$ cat src/rtl/decode_stage_v2_pkg.sv
// rtl/decode_stage_v2_pkg.sv - shared encodings, field slices and immediate helpers for the decode stage
package decode_stage_v2_pkg;

    typedef logic [4:0] reg_idx_t;

    localparam int REG_IDX_W = 5;
    localparam int RS1_LSB   = 15;
    localparam int RS2_LSB   = 20;
    localparam int RD_LSB    = 7;

    localparam int IMM_SEL_WIDTH = 3;
    localparam logic [IMM_SEL_WIDTH-1:0] IMM_SEL_I = 3'd0;
    localparam logic [IMM_SEL_WIDTH-1:0] IMM_SEL_S = 3'd1;
    localparam logic [IMM_SEL_WIDTH-1:0] IMM_SEL_B = 3'd2;
    localparam logic [IMM_SEL_WIDTH-1:0] IMM_SEL_J = 3'd3;
    localparam logic [IMM_SEL_WIDTH-1:0] IMM_SEL_U = 3'd4;

    localparam int BRANCH_OP_WIDTH = 3;
    localparam logic [BRANCH_OP_WIDTH-1:0] BRANCH_OP_EQ  = 3'd0;
    localparam logic [BRANCH_OP_WIDTH-1:0] BRANCH_OP_NE  = 3'd1;
    localparam logic [BRANCH_OP_WIDTH-1:0] BRANCH_OP_LT  = 3'd4;
    localparam logic [BRANCH_OP_WIDTH-1:0] BRANCH_OP_GE  = 3'd5;
    localparam logic [BRANCH_OP_WIDTH-1:0] BRANCH_OP_LTU = 3'd6;
    localparam logic [BRANCH_OP_WIDTH-1:0] BRANCH_OP_GEU = 3'd7;

    localparam int FORWARD_SEL_WIDTH = 2;
    localparam logic [FORWARD_SEL_WIDTH-1:0] FORWARD_SEL_EXE = 2'd0;
    localparam logic [FORWARD_SEL_WIDTH-1:0] FORWARD_SEL_MEM = 2'd1;
    localparam logic [FORWARD_SEL_WIDTH-1:0] FORWARD_SEL_WB  = 2'd2;

    localparam logic [31:0] BUBBLE_INSTR_DEFAULT = 32'h0000_0013;

    function automatic reg_idx_t rs1_of(input logic [31:0] i);
        return i[RS1_LSB +: REG_IDX_W];
    endfunction

    function automatic reg_idx_t rs2_of(input logic [31:0] i);
        return i[RS2_LSB +: REG_IDX_W];
    endfunction

    function automatic reg_idx_t rd_of(input logic [31:0] i);
        return i[RD_LSB +: REG_IDX_W];
    endfunction

    function automatic logic [31:0] imm_i(input logic [31:0] i);
        return {{20{i[31]}}, i[31:20]};
    endfunction

    function automatic logic [31:0] imm_s(input logic [31:0] i);
        return {{20{i[31]}}, i[31:25], i[11:7]};
    endfunction

    function automatic logic [31:0] imm_b(input logic [31:0] i);
        return {{19{i[31]}}, i[31], i[7], i[30:25], i[11:8], 1'b0};
    endfunction

    function automatic logic [31:0] imm_j(input logic [31:0] i);
        return {{11{i[31]}}, i[31], i[19:12], i[20], i[30:21], 1'b0};
    endfunction

    function automatic logic [31:0] imm_u(input logic [31:0] i);
        return {i[31:12], 12'b0};
    endfunction

    // Unknown selects decode as I-type so a bad control word still yields a defined value.
    function automatic logic [31:0] gen_imm(input logic [31:0] i, input logic [IMM_SEL_WIDTH-1:0] sel);
        case (sel)
            IMM_SEL_S: return imm_s(i);
            IMM_SEL_B: return imm_b(i);
            IMM_SEL_J: return imm_j(i);
            IMM_SEL_U: return imm_u(i);
            default:   return imm_i(i);
        endcase
    endfunction

endpackage

$ cat src/rtl/decode_stage_v2_if.sv
// rtl/decode_stage_v2_if.sv - IF/ID input and ID/EX output handshake bundle of the decode stage
interface decode_stage_v2_if #(parameter int XLEN = 32);

    logic            in_valid;
    logic            in_ready;
    logic [XLEN-1:0] in_pc;
    logic [31:0]     in_instr;

    logic            out_valid;
    logic            out_ready;
    logic [XLEN-1:0] out_pc;
    logic [XLEN-1:0] out_rs1_data;
    logic [XLEN-1:0] out_rs2_data;
    logic [XLEN-1:0] out_imm;
    logic [31:0]     out_instr;
    logic [4:0]      out_rs1_addr;
    logic [4:0]      out_rs2_addr;
    logic [4:0]      out_rd_addr;
    logic            out_illegal_reg;

    modport slave (
        input  in_valid, in_pc, in_instr, out_ready,
        output in_ready, out_valid, out_pc, out_rs1_data, out_rs2_data, out_imm,
               out_instr, out_rs1_addr, out_rs2_addr, out_rd_addr, out_illegal_reg
    );

    modport master (
        output in_valid, in_pc, in_instr, out_ready,
        input  in_ready, out_valid, out_pc, out_rs1_data, out_rs2_data, out_imm,
               out_instr, out_rs1_addr, out_rs2_addr, out_rd_addr, out_illegal_reg
    );

endinterface

$ cat src/rtl/decode_stage_v2_branch.sv
// rtl/decode_stage_v2_branch.sv - branch condition comparator
module branch_comp
    import decode_stage_v2_pkg::*;
#(
    parameter int XLEN = 32
) (
    input  logic [BRANCH_OP_WIDTH-1:0] op,
    input  logic [XLEN-1:0]            a,
    input  logic [XLEN-1:0]            b,
    output logic                       taken
);

    always_comb begin
        taken = 1'b0;
        case (op)
            BRANCH_OP_EQ:  taken = (a == b);
            BRANCH_OP_NE:  taken = (a != b);
            BRANCH_OP_LT:  taken = ($signed(a) <  $signed(b));
            BRANCH_OP_GE:  taken = ($signed(a) >= $signed(b));
            BRANCH_OP_LTU: taken = (a <  b);
            BRANCH_OP_GEU: taken = (a >= b);
            default:       taken = 1'b0;
        endcase
    end

endmodule

$ cat src/rtl/decode_stage_v2_regfile.sv
// rtl/decode_stage_v2_regfile.sv - parametrised 2R1W register file with same-cycle write bypass
module regfile_param #(
    parameter int NUM_REGS = 32,
    parameter int XLEN     = 32
) (
    input  logic            clk,
    input  logic            rst,
    input  logic [4:0]      ra1,
    input  logic [4:0]      ra2,
    output logic [XLEN-1:0] rd1,
    output logic [XLEN-1:0] rd2,
    input  logic            we,
    input  logic [4:0]      wa,
    input  logic [XLEN-1:0] wd
);

    localparam int RA_W = $clog2(NUM_REGS);

    logic [XLEN-1:0] regs [NUM_REGS];
    logic            wr_ok;

    assign wr_ok = we && (wa != 5'd0) && (32'(wa) < NUM_REGS);

    always_ff @(posedge clk or posedge rst) begin
        if (rst) begin
            for (int i = 0; i < NUM_REGS; i++) regs[i] <= '0;
        end else if (wr_ok) begin
            regs[wa[RA_W-1:0]] <= wd;
        end
    end

    // x0 and indices beyond the configured file read as zero, ahead of the bypass.
    always_comb begin
        rd1 = '0;
        if (ra1 != 5'd0 && 32'(ra1) < NUM_REGS)
            rd1 = (we && wa == ra1) ? wd : regs[ra1[RA_W-1:0]];
    end

    always_comb begin
        rd2 = '0;
        if (ra2 != 5'd0 && 32'(ra2) < NUM_REGS)
            rd2 = (we && wa == ra2) ? wd : regs[ra2[RA_W-1:0]];
    end

endmodule

$ cat src/rtl/decode_stage_v2.sv
// rtl/decode_stage_v2.sv - RV32I/E decode stage with WB bypass, load-use interlock and ID/EX handshake
module decode_stage_v2
    import decode_stage_v2_pkg::*;
#(
    parameter int          XLEN         = 32,
    parameter int          NUM_REGS     = 32,
    parameter int          CNT_W        = 16,
    parameter logic [31:0] BUBBLE_INSTR = BUBBLE_INSTR_DEFAULT
) (
    input  logic                         clk,
    input  logic                         rst,
    decode_stage_v2_if.slave             bus,
    input  logic [IMM_SEL_WIDTH-1:0]     imm_sel,
    input  logic [BRANCH_OP_WIDTH-1:0]   br_op,
    input  logic [FORWARD_SEL_WIDTH-1:0] br_a_sel,
    input  logic [FORWARD_SEL_WIDTH-1:0] br_b_sel,
    input  logic [XLEN-1:0]              fwd_mem,
    input  logic [XLEN-1:0]              fwd_wb,
    input  logic                         wb_en,
    input  logic [4:0]                   wb_rd,
    input  logic [XLEN-1:0]              wb_data,
    input  logic                         exe_mem_read,
    input  logic [4:0]                   exe_rd,
    input  logic                         flush,
    output logic [XLEN-1:0]              br_target,
    output logic [XLEN-1:0]              jal_target,
    output logic [XLEN-1:0]              jalr_target,
    output logic                         br_taken,
    output logic                         load_use_stall,
    output logic [CNT_W-1:0]             stall_count
);

    function automatic logic [XLEN-1:0] sext(input logic [31:0] v);
        return XLEN'($signed(v));
    endfunction

    reg_idx_t        rs1, rs2, rd;
    logic [XLEN-1:0] rf_rs1, rf_rs2;
    logic [XLEN-1:0] br_a, br_b;
    logic [XLEN-1:0] jalr_sum;
    logic            cmp_taken;
    logic            hz, adv, illegal;

    assign rs1 = rs1_of(bus.in_instr);
    assign rs2 = rs2_of(bus.in_instr);
    assign rd  = rd_of(bus.in_instr);

    regfile_param #(.NUM_REGS(NUM_REGS), .XLEN(XLEN)) u_regfile (
        .clk (clk),
        .rst (rst),
        .ra1 (rs1),
        .ra2 (rs2),
        .rd1 (rf_rs1),
        .rd2 (rf_rs2),
        .we  (wb_en),
        .wa  (wb_rd),
        .wd  (wb_data)
    );

    always_comb begin
        br_a = rf_rs1;
        case (br_a_sel)
            FORWARD_SEL_MEM: br_a = fwd_mem;
            FORWARD_SEL_WB:  br_a = fwd_wb;
            default:         br_a = rf_rs1;
        endcase
    end

    always_comb begin
        br_b = rf_rs2;
        case (br_b_sel)
            FORWARD_SEL_MEM: br_b = fwd_mem;
            FORWARD_SEL_WB:  br_b = fwd_wb;
            default:         br_b = rf_rs2;
        endcase
    end

    branch_comp #(.XLEN(XLEN)) u_branch_comp (
        .op    (br_op),
        .a     (br_a),
        .b     (br_b),
        .taken (cmp_taken)
    );

    assign br_taken    = bus.in_valid && cmp_taken;
    assign br_target   = bus.in_pc + sext(imm_b(bus.in_instr));
    assign jal_target  = bus.in_pc + sext(imm_j(bus.in_instr));
    assign jalr_sum    = br_a + sext(imm_i(bus.in_instr));
    assign jalr_target = {jalr_sum[XLEN-1:1], 1'b0};

    assign hz = bus.in_valid && exe_mem_read && (exe_rd != 5'd0) &&
                ((exe_rd == rs1) || (exe_rd == rs2));
    assign load_use_stall = hz;
    assign adv          = !bus.out_valid || bus.out_ready;
    assign bus.in_ready = adv && !hz && !flush;
    assign illegal      = (32'(rs1) >= NUM_REGS) || (32'(rs2) >= NUM_REGS) || (32'(rd) >= NUM_REGS);

    // A bubble leaves data fields as they were; only validity, instruction and indices are scrubbed.
    always_ff @(posedge clk or posedge rst) begin
        if (rst) begin
            bus.out_valid       <= 1'b0;
            bus.out_pc          <= '0;
            bus.out_rs1_data    <= '0;
            bus.out_rs2_data    <= '0;
            bus.out_imm         <= '0;
            bus.out_instr       <= BUBBLE_INSTR;
            bus.out_rs1_addr    <= '0;
            bus.out_rs2_addr    <= '0;
            bus.out_rd_addr     <= '0;
            bus.out_illegal_reg <= 1'b0;
        end else if (flush || (adv && hz)) begin
            bus.out_valid    <= 1'b0;
            bus.out_instr    <= BUBBLE_INSTR;
            bus.out_rs1_addr <= '0;
            bus.out_rs2_addr <= '0;
            bus.out_rd_addr  <= '0;
        end else if (adv && bus.in_valid) begin
            bus.out_valid       <= 1'b1;
            bus.out_pc          <= bus.in_pc;
            bus.out_rs1_data    <= rf_rs1;
            bus.out_rs2_data    <= rf_rs2;
            bus.out_imm         <= sext(gen_imm(bus.in_instr, imm_sel));
            bus.out_instr       <= bus.in_instr;
            bus.out_rs1_addr    <= rs1;
            bus.out_rs2_addr    <= rs2;
            bus.out_rd_addr     <= rd;
            bus.out_illegal_reg <= illegal;
        end else if (adv) begin
            bus.out_valid <= 1'b0;
        end
    end

    always_ff @(posedge clk or posedge rst) begin
        if (rst)
            stall_count <= '0;
        else if (hz && stall_count != '1)
            stall_count <= stall_count + CNT_W'(1);
    end

endmodule

$ cat src/flat_wrapper.sv
// flat-port wrapper written by rule: the top's interface ports become plain ports
module decode_stage_v2_flat import decode_stage_v2_pkg::*;
#(
    parameter int          XLEN         = 32,
    parameter int          NUM_REGS     = 32,
    parameter int          CNT_W        = 16,
    parameter logic [31:0] BUBBLE_INSTR = BUBBLE_INSTR_DEFAULT
)
  (clk, rst, imm_sel, br_op, br_a_sel, br_b_sel, fwd_mem, fwd_wb, wb_en, wb_rd, wb_data, exe_mem_read, exe_rd, flush, br_target, jal_target, jalr_target, br_taken, load_use_stall, stall_count, bus_in_valid, bus_in_pc, bus_in_instr, bus_out_ready, bus_in_ready, bus_out_valid, bus_out_pc, bus_out_rs1_data, bus_out_rs2_data, bus_out_imm, bus_out_instr, bus_out_rs1_addr, bus_out_rs2_addr, bus_out_rd_addr, bus_out_illegal_reg);
  decode_stage_v2_if #(.XLEN(XLEN)) bus_i ();
  input  logic clk;
  input  logic rst;
  input  logic [IMM_SEL_WIDTH-1:0] imm_sel;
  input  logic [BRANCH_OP_WIDTH-1:0] br_op;
  input  logic [FORWARD_SEL_WIDTH-1:0] br_a_sel;
  input  logic [FORWARD_SEL_WIDTH-1:0] br_b_sel;
  input  logic [XLEN-1:0] fwd_mem;
  input  logic [XLEN-1:0] fwd_wb;
  input  logic wb_en;
  input  logic [4:0] wb_rd;
  input  logic [XLEN-1:0] wb_data;
  input  logic exe_mem_read;
  input  logic [4:0] exe_rd;
  input  logic flush;
  output logic [XLEN-1:0] br_target;
  output logic [XLEN-1:0] jal_target;
  output logic [XLEN-1:0] jalr_target;
  output logic br_taken;
  output logic load_use_stall;
  output logic [CNT_W-1:0] stall_count;
  input wire logic [$bits(bus_i.in_valid)-1:0] bus_in_valid;
  input wire logic [$bits(bus_i.in_pc)-1:0] bus_in_pc;
  input wire logic [$bits(bus_i.in_instr)-1:0] bus_in_instr;
  input wire logic [$bits(bus_i.out_ready)-1:0] bus_out_ready;
  output wire logic [$bits(bus_i.in_ready)-1:0] bus_in_ready;
  output wire logic [$bits(bus_i.out_valid)-1:0] bus_out_valid;
  output wire logic [$bits(bus_i.out_pc)-1:0] bus_out_pc;
  output wire logic [$bits(bus_i.out_rs1_data)-1:0] bus_out_rs1_data;
  output wire logic [$bits(bus_i.out_rs2_data)-1:0] bus_out_rs2_data;
  output wire logic [$bits(bus_i.out_imm)-1:0] bus_out_imm;
  output wire logic [$bits(bus_i.out_instr)-1:0] bus_out_instr;
  output wire logic [$bits(bus_i.out_rs1_addr)-1:0] bus_out_rs1_addr;
  output wire logic [$bits(bus_i.out_rs2_addr)-1:0] bus_out_rs2_addr;
  output wire logic [$bits(bus_i.out_rd_addr)-1:0] bus_out_rd_addr;
  output wire logic [$bits(bus_i.out_illegal_reg)-1:0] bus_out_illegal_reg;
  assign bus_i.in_valid = bus_in_valid;
  assign bus_i.in_pc = bus_in_pc;
  assign bus_i.in_instr = bus_in_instr;
  assign bus_i.out_ready = bus_out_ready;
  assign bus_in_ready = bus_i.in_ready;
  assign bus_out_valid = bus_i.out_valid;
  assign bus_out_pc = bus_i.out_pc;
  assign bus_out_rs1_data = bus_i.out_rs1_data;
  assign bus_out_rs2_data = bus_i.out_rs2_data;
  assign bus_out_imm = bus_i.out_imm;
  assign bus_out_instr = bus_i.out_instr;
  assign bus_out_rs1_addr = bus_i.out_rs1_addr;
  assign bus_out_rs2_addr = bus_i.out_rs2_addr;
  assign bus_out_rd_addr = bus_i.out_rd_addr;
  assign bus_out_illegal_reg = bus_i.out_illegal_reg;
  decode_stage_v2 #(.XLEN(XLEN), .NUM_REGS(NUM_REGS), .CNT_W(CNT_W), .BUBBLE_INSTR(BUBBLE_INSTR)) u_core (.clk(clk), .rst(rst), .bus(bus_i), .imm_sel(imm_sel), .br_op(br_op), .br_a_sel(br_a_sel), .br_b_sel(br_b_sel), .fwd_mem(fwd_mem), .fwd_wb(fwd_wb), .wb_en(wb_en), .wb_rd(wb_rd), .wb_data(wb_data), .exe_mem_read(exe_mem_read), .exe_rd(exe_rd), .flush(flush), .br_target(br_target), .jal_target(jal_target), .jalr_target(jalr_target), .br_taken(br_taken), .load_use_stall(load_use_stall), .stall_count(stall_count));
endmodule
$ cat config.mk
export PLATFORM = ihp-sg13g2
export DESIGN_NAME = decode_stage_v2_flat
export DESIGN_NICKNAME = d
export VERILOG_FILES = /design/src/rtl/decode_stage_v2_pkg.sv /design/src/rtl/decode_stage_v2_if.sv /design/src/rtl/decode_stage_v2_branch.sv /design/src/rtl/decode_stage_v2_regfile.sv /design/src/rtl/decode_stage_v2.sv /design/src/flat_wrapper.sv
export SDC_FILE = /design/constraint.sdc
export NUM_CORES = 2
export LEC_CHECK = 0
export ABC_CLOCK_PERIOD_IN_PS = 31300
export BUFFER_PORTS_ARGS = -buffer_cell sg13g2_buf_2
export CAP_MARGIN = 20
export CELL_PAD_IN_SITES_DETAIL_PLACEMENT = 1
export CELL_PAD_IN_SITES_GLOBAL_PLACEMENT = 1
export CORE_MARGIN = 22
export CORE_UTILIZATION = 35
export DETAILED_ROUTE_END_ITERATION = 16
export PLACE_DENSITY_LB_ADDON = 0.2
export SYNTH_ARGS = -nofsm -noshare
export SYNTH_HDL_FRONTEND = slang
export SYNTH_SLANG_ARGS = --single-unit
$ cat constraint.sdc
create_clock -name clk -period 31.3 [get_ports clk]
set_input_delay 4.695 -clock clk [delete_from_list [all_inputs] [get_ports clk]]
set_output_delay 4.695 -clock clk [all_outputs]
set_load 0.05 [all_outputs]
## Yosys cells after proc, flatten, opt, wreduce, memory -nomap -nowiden

Cells that the tools add are included.

- Register bits: 1,216
- Input port bits: 187
- Output and inout port bits: 292
- Word-level logic and storage cells: 133

- Add/subtract/negate cells: 4
- Order comparisons: 8
- Equality and inequality tests: 20
- Mux-type cells: 28
- Bitwise operators: 4
- Reductions and logical operators: 27

Operator list:

| kind | count |
|---|---|
| $bwmux 1024 | 1 |
| $mux 32 | 11 |
| $bmux 32 s5 | 2 |
| $demux 32 s5 | 1 |
| $pmux 32 s2 | 2 |
| $pmux 31 s4 | 1 |
| $add 32x32->32 | 3 |
| $ge 32x32->1 | 2 |
| $lt 32x32->1 | 2 |
| $eq 32x32->1 | 1 |
| $ne 32x32->1 | 1 |
| $mux 5 | 6 |
| $eq 5x5->1 | 4 |
| $reduce_bool 5->1 | 4 |
| $ge 6x6->1 const B | 3 |
| $not 5->6 | 3 |
| $add 16x1->16 const B | 1 |
| $ne 16x16->1 const B | 1 |
| $eq 3x3->1 const B | 5 |
| $logic_and 1x1->1 | 13 |
| $eq 3x1->1 const B | 2 |
| $eq 3x2->1 const B | 2 |
| $lt 6x1->1 const B | 1 |
| $pmux 1 s6 | 1 |
| other kinds (10) | 18 |

## Depth between registers and ports, before layout

- Word-level depth: 10
- Depth in mapped cells: 24
- Gate-level depth less buffers: 14

## Hierarchy

A second synthesis with hierarchy kept.

- Cell total of the unflattened synthesis: 5,952
- Area total of the unflattened synthesis: 127,693.6 um2

By module, submodules not included:

| module | instances | cells an instance | area each (um2) |
|---|---|---|---|
| regfile_param | 1 | 4,081 | 100,822.2 |
| decode_stage_v2 | 1 | 1,658 | 24,786.7 |
| branch_comp | 1 | 213 | 2,084.7 |

## Worst setup path after synthesis

No wires, ideal clock.

- Kind: input -> output
- From: input port bus_in_instr[15]
- To: output port br_taken
- Arrival: 7.394 ns
- Required time: 26.605 ns
- Path slack: 19.211 ns
- Stages on the path: 23
- Cells stage by stage: buf_8 > buf_16 > buf_16 > buf_8 > buf_16 > buf_8 > buf_8 > buf_16 > mux4_1 > a21o_1 > nor4_2 > a21oi_1 > a22oi_1 > buf_2 > and4_1 > nand4_1 > or3_1 > buf_4 > or2_1 > nor4_2 > xnor2_1 > or4_1 > nand3_1

- Cells in the longest elaborated chain, start to end: 10
- Elaborated cells between the ends (all ways): 18
- Classes of those cells: order compare: 4; eq/ne: 3; mux: 7; bitwise: 1; reduce/logical: 3

Ends and longest elaborated chain:

| item | line | text |
|---|---|---|
| start: declaration | flat_wrapper.sv:33 | `input wire logic [$bits(bus_i.in_instr)-1:0] bus_in_instr;` |
| $not 5->6 (implied by the code) | decode_stage_v2_regfile.sv:36 | `rd1 = (we && wa == ra1) ? wd : regs[ra1[RA_W-1:0]];` |
| $bmux 32 s5 | decode_stage_v2_regfile.sv:36 |  |
| $mux 32 (implied by the code) (2 in a row) | decode_stage_v2_regfile.sv:36 |  |
| $mux 32 | decode_stage_v2_regfile.sv:36 |  |
| $mux 32 * | decode_stage_v2_regfile.sv:35 | `if (ra1 != 5'd0 && 32'(ra1) < NUM_REGS)` |
| $pmux 32 s2 * | decode_stage_v2.sv:62 | `case (br_a_sel)` |
| $ge 32x32->1 (tied with other cells) | decode_stage_v2_branch.sv:21 | `BRANCH_OP_GEU: taken = (a >= b);` |
| $pmux 1 s6 * | decode_stage_v2_branch.sv:15 | `case (op)` |
| $logic_and 1x1->1 * | decode_stage_v2.sv:85 | `assign br_taken = bus.in_valid && cmp_taken;` |
| end: declaration | flat_wrapper.sv:28 | `output logic br_taken;` |

Mark *: on every way between the ends. The rest lies on a longest branch, timed or not. The select of a mux whose other input is x is not followed.

## Worst setup path after layout

- From: input port bus_in_instr[22]
- To: output port br_taken

- Cells in the longest elaborated chain, start to end: 10
- Elaborated cells between the ends (all ways): 18
- Classes of those cells: order compare: 4; eq/ne: 3; mux: 7; bitwise: 1; reduce/logical: 3

Ends and longest elaborated chain:

| item | line | text |
|---|---|---|
| $not 5->6 (implied by the code) | decode_stage_v2_regfile.sv:42 | `rd2 = (we && wa == ra2) ? wd : regs[ra2[RA_W-1:0]];` |
| $bmux 32 s5 | decode_stage_v2_regfile.sv:42 |  |
| $mux 32 (implied by the code) (2 in a row) | decode_stage_v2_regfile.sv:42 |  |
| $mux 32 | decode_stage_v2_regfile.sv:42 |  |
| $mux 32 * | decode_stage_v2_regfile.sv:41 | `if (ra2 != 5'd0 && 32'(ra2) < NUM_REGS)` |
| $pmux 32 s2 * | decode_stage_v2.sv:71 | `case (br_b_sel)` |
| $ge 32x32->1 (tied with other cells) | decode_stage_v2_branch.sv:21 |  |
| $pmux 1 s6 * | decode_stage_v2_branch.sv:15 |  |
| $logic_and 1x1->1 * | decode_stage_v2.sv:85 |  |

Marked as above.

==> impl.org <==
** Cells and area
- For this run, the share of the core covered by cells in the final layout is 38.1%.
- Leaving out fill and tap cells, the most frequent cell in the layout is sg13g2_mux2_1.
- Nets@finish :: 7344
- The finished cells cover 143000 sq um.
- In the layout the commonest cells are sg13g2_mux2_1, sg13g2_dfrbpq_1, sg13g2_buf_1.
- The area growth from synthesis to layout is 8.43%.
- Share of layout cells above drive strength 1 :: 10.2%

** GRT
- Global-route wire length before repair :: 589 mm
- Entering global routing, the biggest net connects 17 pins.
- The number of global-route vias before repair came to 59259.
- The number of antenna violations at the first check in global routing is 8.
- In the global route stage, overall resource usage came out at around an eighth.
- For this run the aggregate overflow at the end of global routing stands at 0.

** Detailed routing
- In this run the remaining antenna-violating nets after routing total 0.
- Summed over all nets, wire length on Metal4 after detailed routing comes to 14.6 mm.
- Routed vias/inst :: roughly 7.9
- For this block, the initial DRC count from the detailed router was 3832.
- After detailed routing, the average wire length per cell comes to about 61 um.
- Via count :: 56724
- Top layer reached by signal wires :: Metal5
- Metal3 routed WL :: 216 mm
- Detailed-routing iteration count for the pre-antenna-repair pass :: 5
- Metal2 Routed Length :: 204 mm
- DRC viols :: 0
- After detailed routing, the total wire length is roughly 440 mm.

** Critical path
- In this design, the stage delay of the slowest critical-path cell is roughly 0.7 ns.
- Top fanout value on the critical path :: 8
- Sequence of cells on the critical path :: buf_2 > buf_1 > buf_1 > buf_1 > buf_1 > buf_1 > buf_1 > buf_1 > mux4_1 > nor2_1 > nor4_1 > nand4_1 > nand3_1 > a21o_1 > a221oi_1 > a21oi_1 > a21o_1 > a21oi_2 > or4_1 > a221oi_1 > or3_1 > nand3_1 > buf_2
- Highest-delay cell along the critical path :: sg13g2_nor4_1
- Among cell families on the critical path, the largest total delay comes from buffers and inverters.
- Critical path endpoint category :: primary output
- The number of buffers and inverters on the critical path is 9.
- CP Class :: in -> out
- CP required :: roughly 27 ns
- STA classifies the critical path startpoint as an input port.
- The cell that appears most often on the critical path is sg13g2_buf_1.
- Data arrival, critical path :: 10.01 ns

** Timing
- The count of final hold-check violations is 0.
- Maximum clock frequency :: slightly below 0.07 GHz
- PnR worst setup slack :: 16.59 ns
- Fin crit period :: between 10 and 15 ns
- Pins over their fanout limit :: 1
- Fin. max-slew vios :: 0
- Transition time of the tightest slew-check pin :: about 1.4 ns
- Setup repair after global routing left no endpoint under its margin.
- Setup violations remaining at the end of the flow were counted as 0.
- Clock skew on the completed layout was measured at 0.0277 ns.
- For the final routed database, the setup TNS stands at 0 ns.
- Final critical-path share of the clock period :: 47.0%
- In this run the tightest slew margin relative to its limit is 44.8%.

** Placement
- Timing analysis after detailed placement gives a worst setup slack of ~17 ns.
- Port buffering added around 480 buffers.
- Total half-perimeter wirelength after legalization and detailed placement :: 348 mm
- Once placement finished, the instance area stood at 133000 sq um.
- Final GP Congestion :: around 0.60

** Die
- During I/O placement, the number of pins put on the boundary was approximately 480.
- In this run the horizontal extent of the chip is ~660 um.
- Die Outline Area :: around 430000 sq um
- For this configuration, the core starts out at a cell density of 35.1%.
- Number of core rows :: 162
- From bottom edge to top edge, the die measures ~660 um.
- The flow inserted 0 tap cells.
- The region available for standard cell placement spans between 300000 and 400000 sq um.

** Status
- The final reports fail on max-fanout violations.
- Status :: finished, violations left

** Logic synthesis
- Gate count of the mapped netlist :: about 6400
- Number of warning messages in the yosys log :: 1
- The share of synthesized area in the top cell type comes to between 40% and 50%.
- Post-synthesis average cell area :: 20.5 sq um
- By area the synthesized netlist is led by sg13g2_dfrbpq_1, sg13g2_mux2_1, sg13g2_mux4_1.
- Mapped Area :: 132000 sq um
- The number of different library cells used by synthesis comes to 43.
- Sequential elements use approximately 43% of the synthesized area.
- Library cell occupying the most area in the post-synthesis netlist :: sg13g2_dfrbpq_1
- Total of flip-flops plus latches after synthesis :: 1169

** Clock network
- Root Buffer Master :: sg13g2_buf_16
- The clock tree synthesis step divided the H-tree into 5 levels.
- At the later pin of the worst-skew pair, clock insertion delay measures 0.46 ns.
- In this run, CTS created clock tree buffers numbering 196.
- Hold-fix buffers, CTS :: 0
- After clock tree synthesis, the clock-pin slew on the worst setup and hold paths is 0.03 ns.
- Post-CTS timing repair inserted 0 buffers for setup.
- No sink is reached through more buffers than the 4 on the longest clock path.
- TritonCTS built the clock tree.
- Cts repair resizes :: 0
- The clock net in this run drives a total of approximately 1200 sinks.

** Power and ir drop
- For this design the static power due to leakage is between 10000 and 15000 nW.
- VDD IR max :: around 1.8 mV
- Power spread over the standard cell area amounts to approximately 35 nW/um^2.

** Worst hold path
- Worst hold-check path type :: reg -> reg

** Flow run
- Max-cap violations in this run came to 0.
-- routing by layer --
layer,up-vias,global-route usage (%)
Metal1,26128,-
Metal3,1596,22.4
Metal2,28938,27.6
Metal4,62,0.427
Metal5,-,0.0379
-- synthesized netlist by cell type --
cell,instances
sg13g2_mux2_1,1340
sg13g2_dfrbpq_1,1169
sg13g2_buf_1,500
sg13g2_mux4_1,393
sg13g2_nand2_1,346
sg13g2_o21ai_1,315
sg13g2_nor2_1,281
sg13g2_a21oi_1,205
sg13g2_a22oi_1,187
sg13g2_buf_2,163
sg13g2_xnor2_1,136
sg13g2_inv_1,128
sg13g2_nor3_1,126
sg13g2_nand3_1,124
sg13g2_buf_4,116
sg13g2_and2_1,104
sg13g2_a221oi_1,100
sg13g2_buf_8,94
sg13g2_a21o_1,85
sg13g2_nand4_1,84
sg13g2_nand2b_1,69
sg13g2_or2_1,55
sg13g2_nor4_1,53
sg13g2_xor2_1,44
sg13g2_nor2b_1,39
sg13g2_nand3b_1,28
sg13g2_or3_1,25
sg13g2_and4_1,24
sg13g2_and3_1,23
sg13g2_or4_1,20
sg13g2_nor4_2,16
sg13g2_buf_16,12
sg13g2_and3_2,5
sg13g2_nand2_2,5
sg13g2_a21oi_2,3
sg13g2_inv_2,3
sg13g2_nor3_2,3
sg13g2_inv_4,2
sg13g2_nand2b_2,2
sg13g2_nor2_2,2
sg13g2_a21o_2,1
sg13g2_and2_2,1
sg13g2_tielo,1
-- worst reg2reg max path, stage delays in order, from the launching register on --
cell and delay [ns]:
sg13g2_dfrbpq_1 0.20, sg13g2_nand2b_1 0.12, sg13g2_nand2_1 0.09, sg13g2_or2_1 0.16, sg13g2_buf_1 0.26, sg13g2_buf_1 0.22
sg13g2_buf_1 0.25, sg13g2_buf_1 0.27, sg13g2_buf_1 0.29, sg13g2_buf_1 0.23, sg13g2_nand2_1 0.09, sg13g2_o21ai_1 0.05
-- path summary, 6_finish.rpt --
kind / cells after the start / start / slack, ns / end
min in group asynchronous: 3 / rst / 4.94 / u_core.u_regfile.regs[82]$_DFFE_PP0P_
max in group asynchronous: 12 / rst / 23.99 / u_core.u_regfile.regs[918]$_DFFE_PP0P_
hold reg to reg: 2 / u_core.bus.out_instr[0]$_DFFE_PP1P_ / 0.28 / u_core.bus.out_instr[0]$_DFFE_PP1P_
setup / recovery: 23 / bus_in_instr[22] / 16.59 / br_taken
hold / removal: 2 / u_core.bus.out_instr[0]$_DFFE_PP1P_ / 0.28 / u_core.bus.out_instr[0]$_DFFE_PP1P_
setup reg to reg: 11 / u_core.bus.out_valid$_DFFE_PP0P_ / 28.93 / u_core.bus.out_rs2_data[1]$_DFFE_PP0P_
-- layout make-up --
cell class,instances,area [sq um]
diodes,2,10.9
clock buffers,210,9530
clock inverters,1,5.44
fillers,24403,233000
inverters,133,740
multi-input cells,4244,64200
flip-flops and latches,1169,57300
tie cells,2,14.5
repair buffers,1411,11100
-- power breakdown --
| part | switching, W | internal [W] |
|---|---|---|
| sequential | 0.000145 | 0.00239 |
| clock | 0.000513 | 0.000977 |
| combinational | 0.000494 | 0.000393 |
-- flip-flops by register name, indices dropped and copies added, names as in the netlist, 16 cells and up --
signal,flops
u_core.bus.out_rs2_data,32
u_core.u_regfile.regs,992
u_core.bus.out_instr,20
u_core.bus.out_rs1_data,32
u_core.stall_count,16
u_core.bus.out_pc,32
u_core.bus.out_imm,32
-- metrics by stage --
| step | hold slack, ns | power [W] | std cells |
|---|---|---|---|
| finish | 0.281 | 0.00493 | 7172 |
| global route | 0.300 | 0.00505 | 7170 |
| CTS | 0.285 | 0.00490 | 7170 |
| detailed placement | 0.278 | 0.00342 | 6959 |
| global placement | 0.273 | 0.00342 | 6959 |
| floorplan | 0.263 | 0.00330 | 6433 |
-- cells by family after synthesis --
kind of cell / synth area share, %
other cells: 0.00551
flops: 43.5
buf+inv: 7.81
compound gates: 7.09
xor+xnor: 1.98
mux: 29.8
simple gates: 9.80
Note: power is estimated with default switching activity, not from simulation.
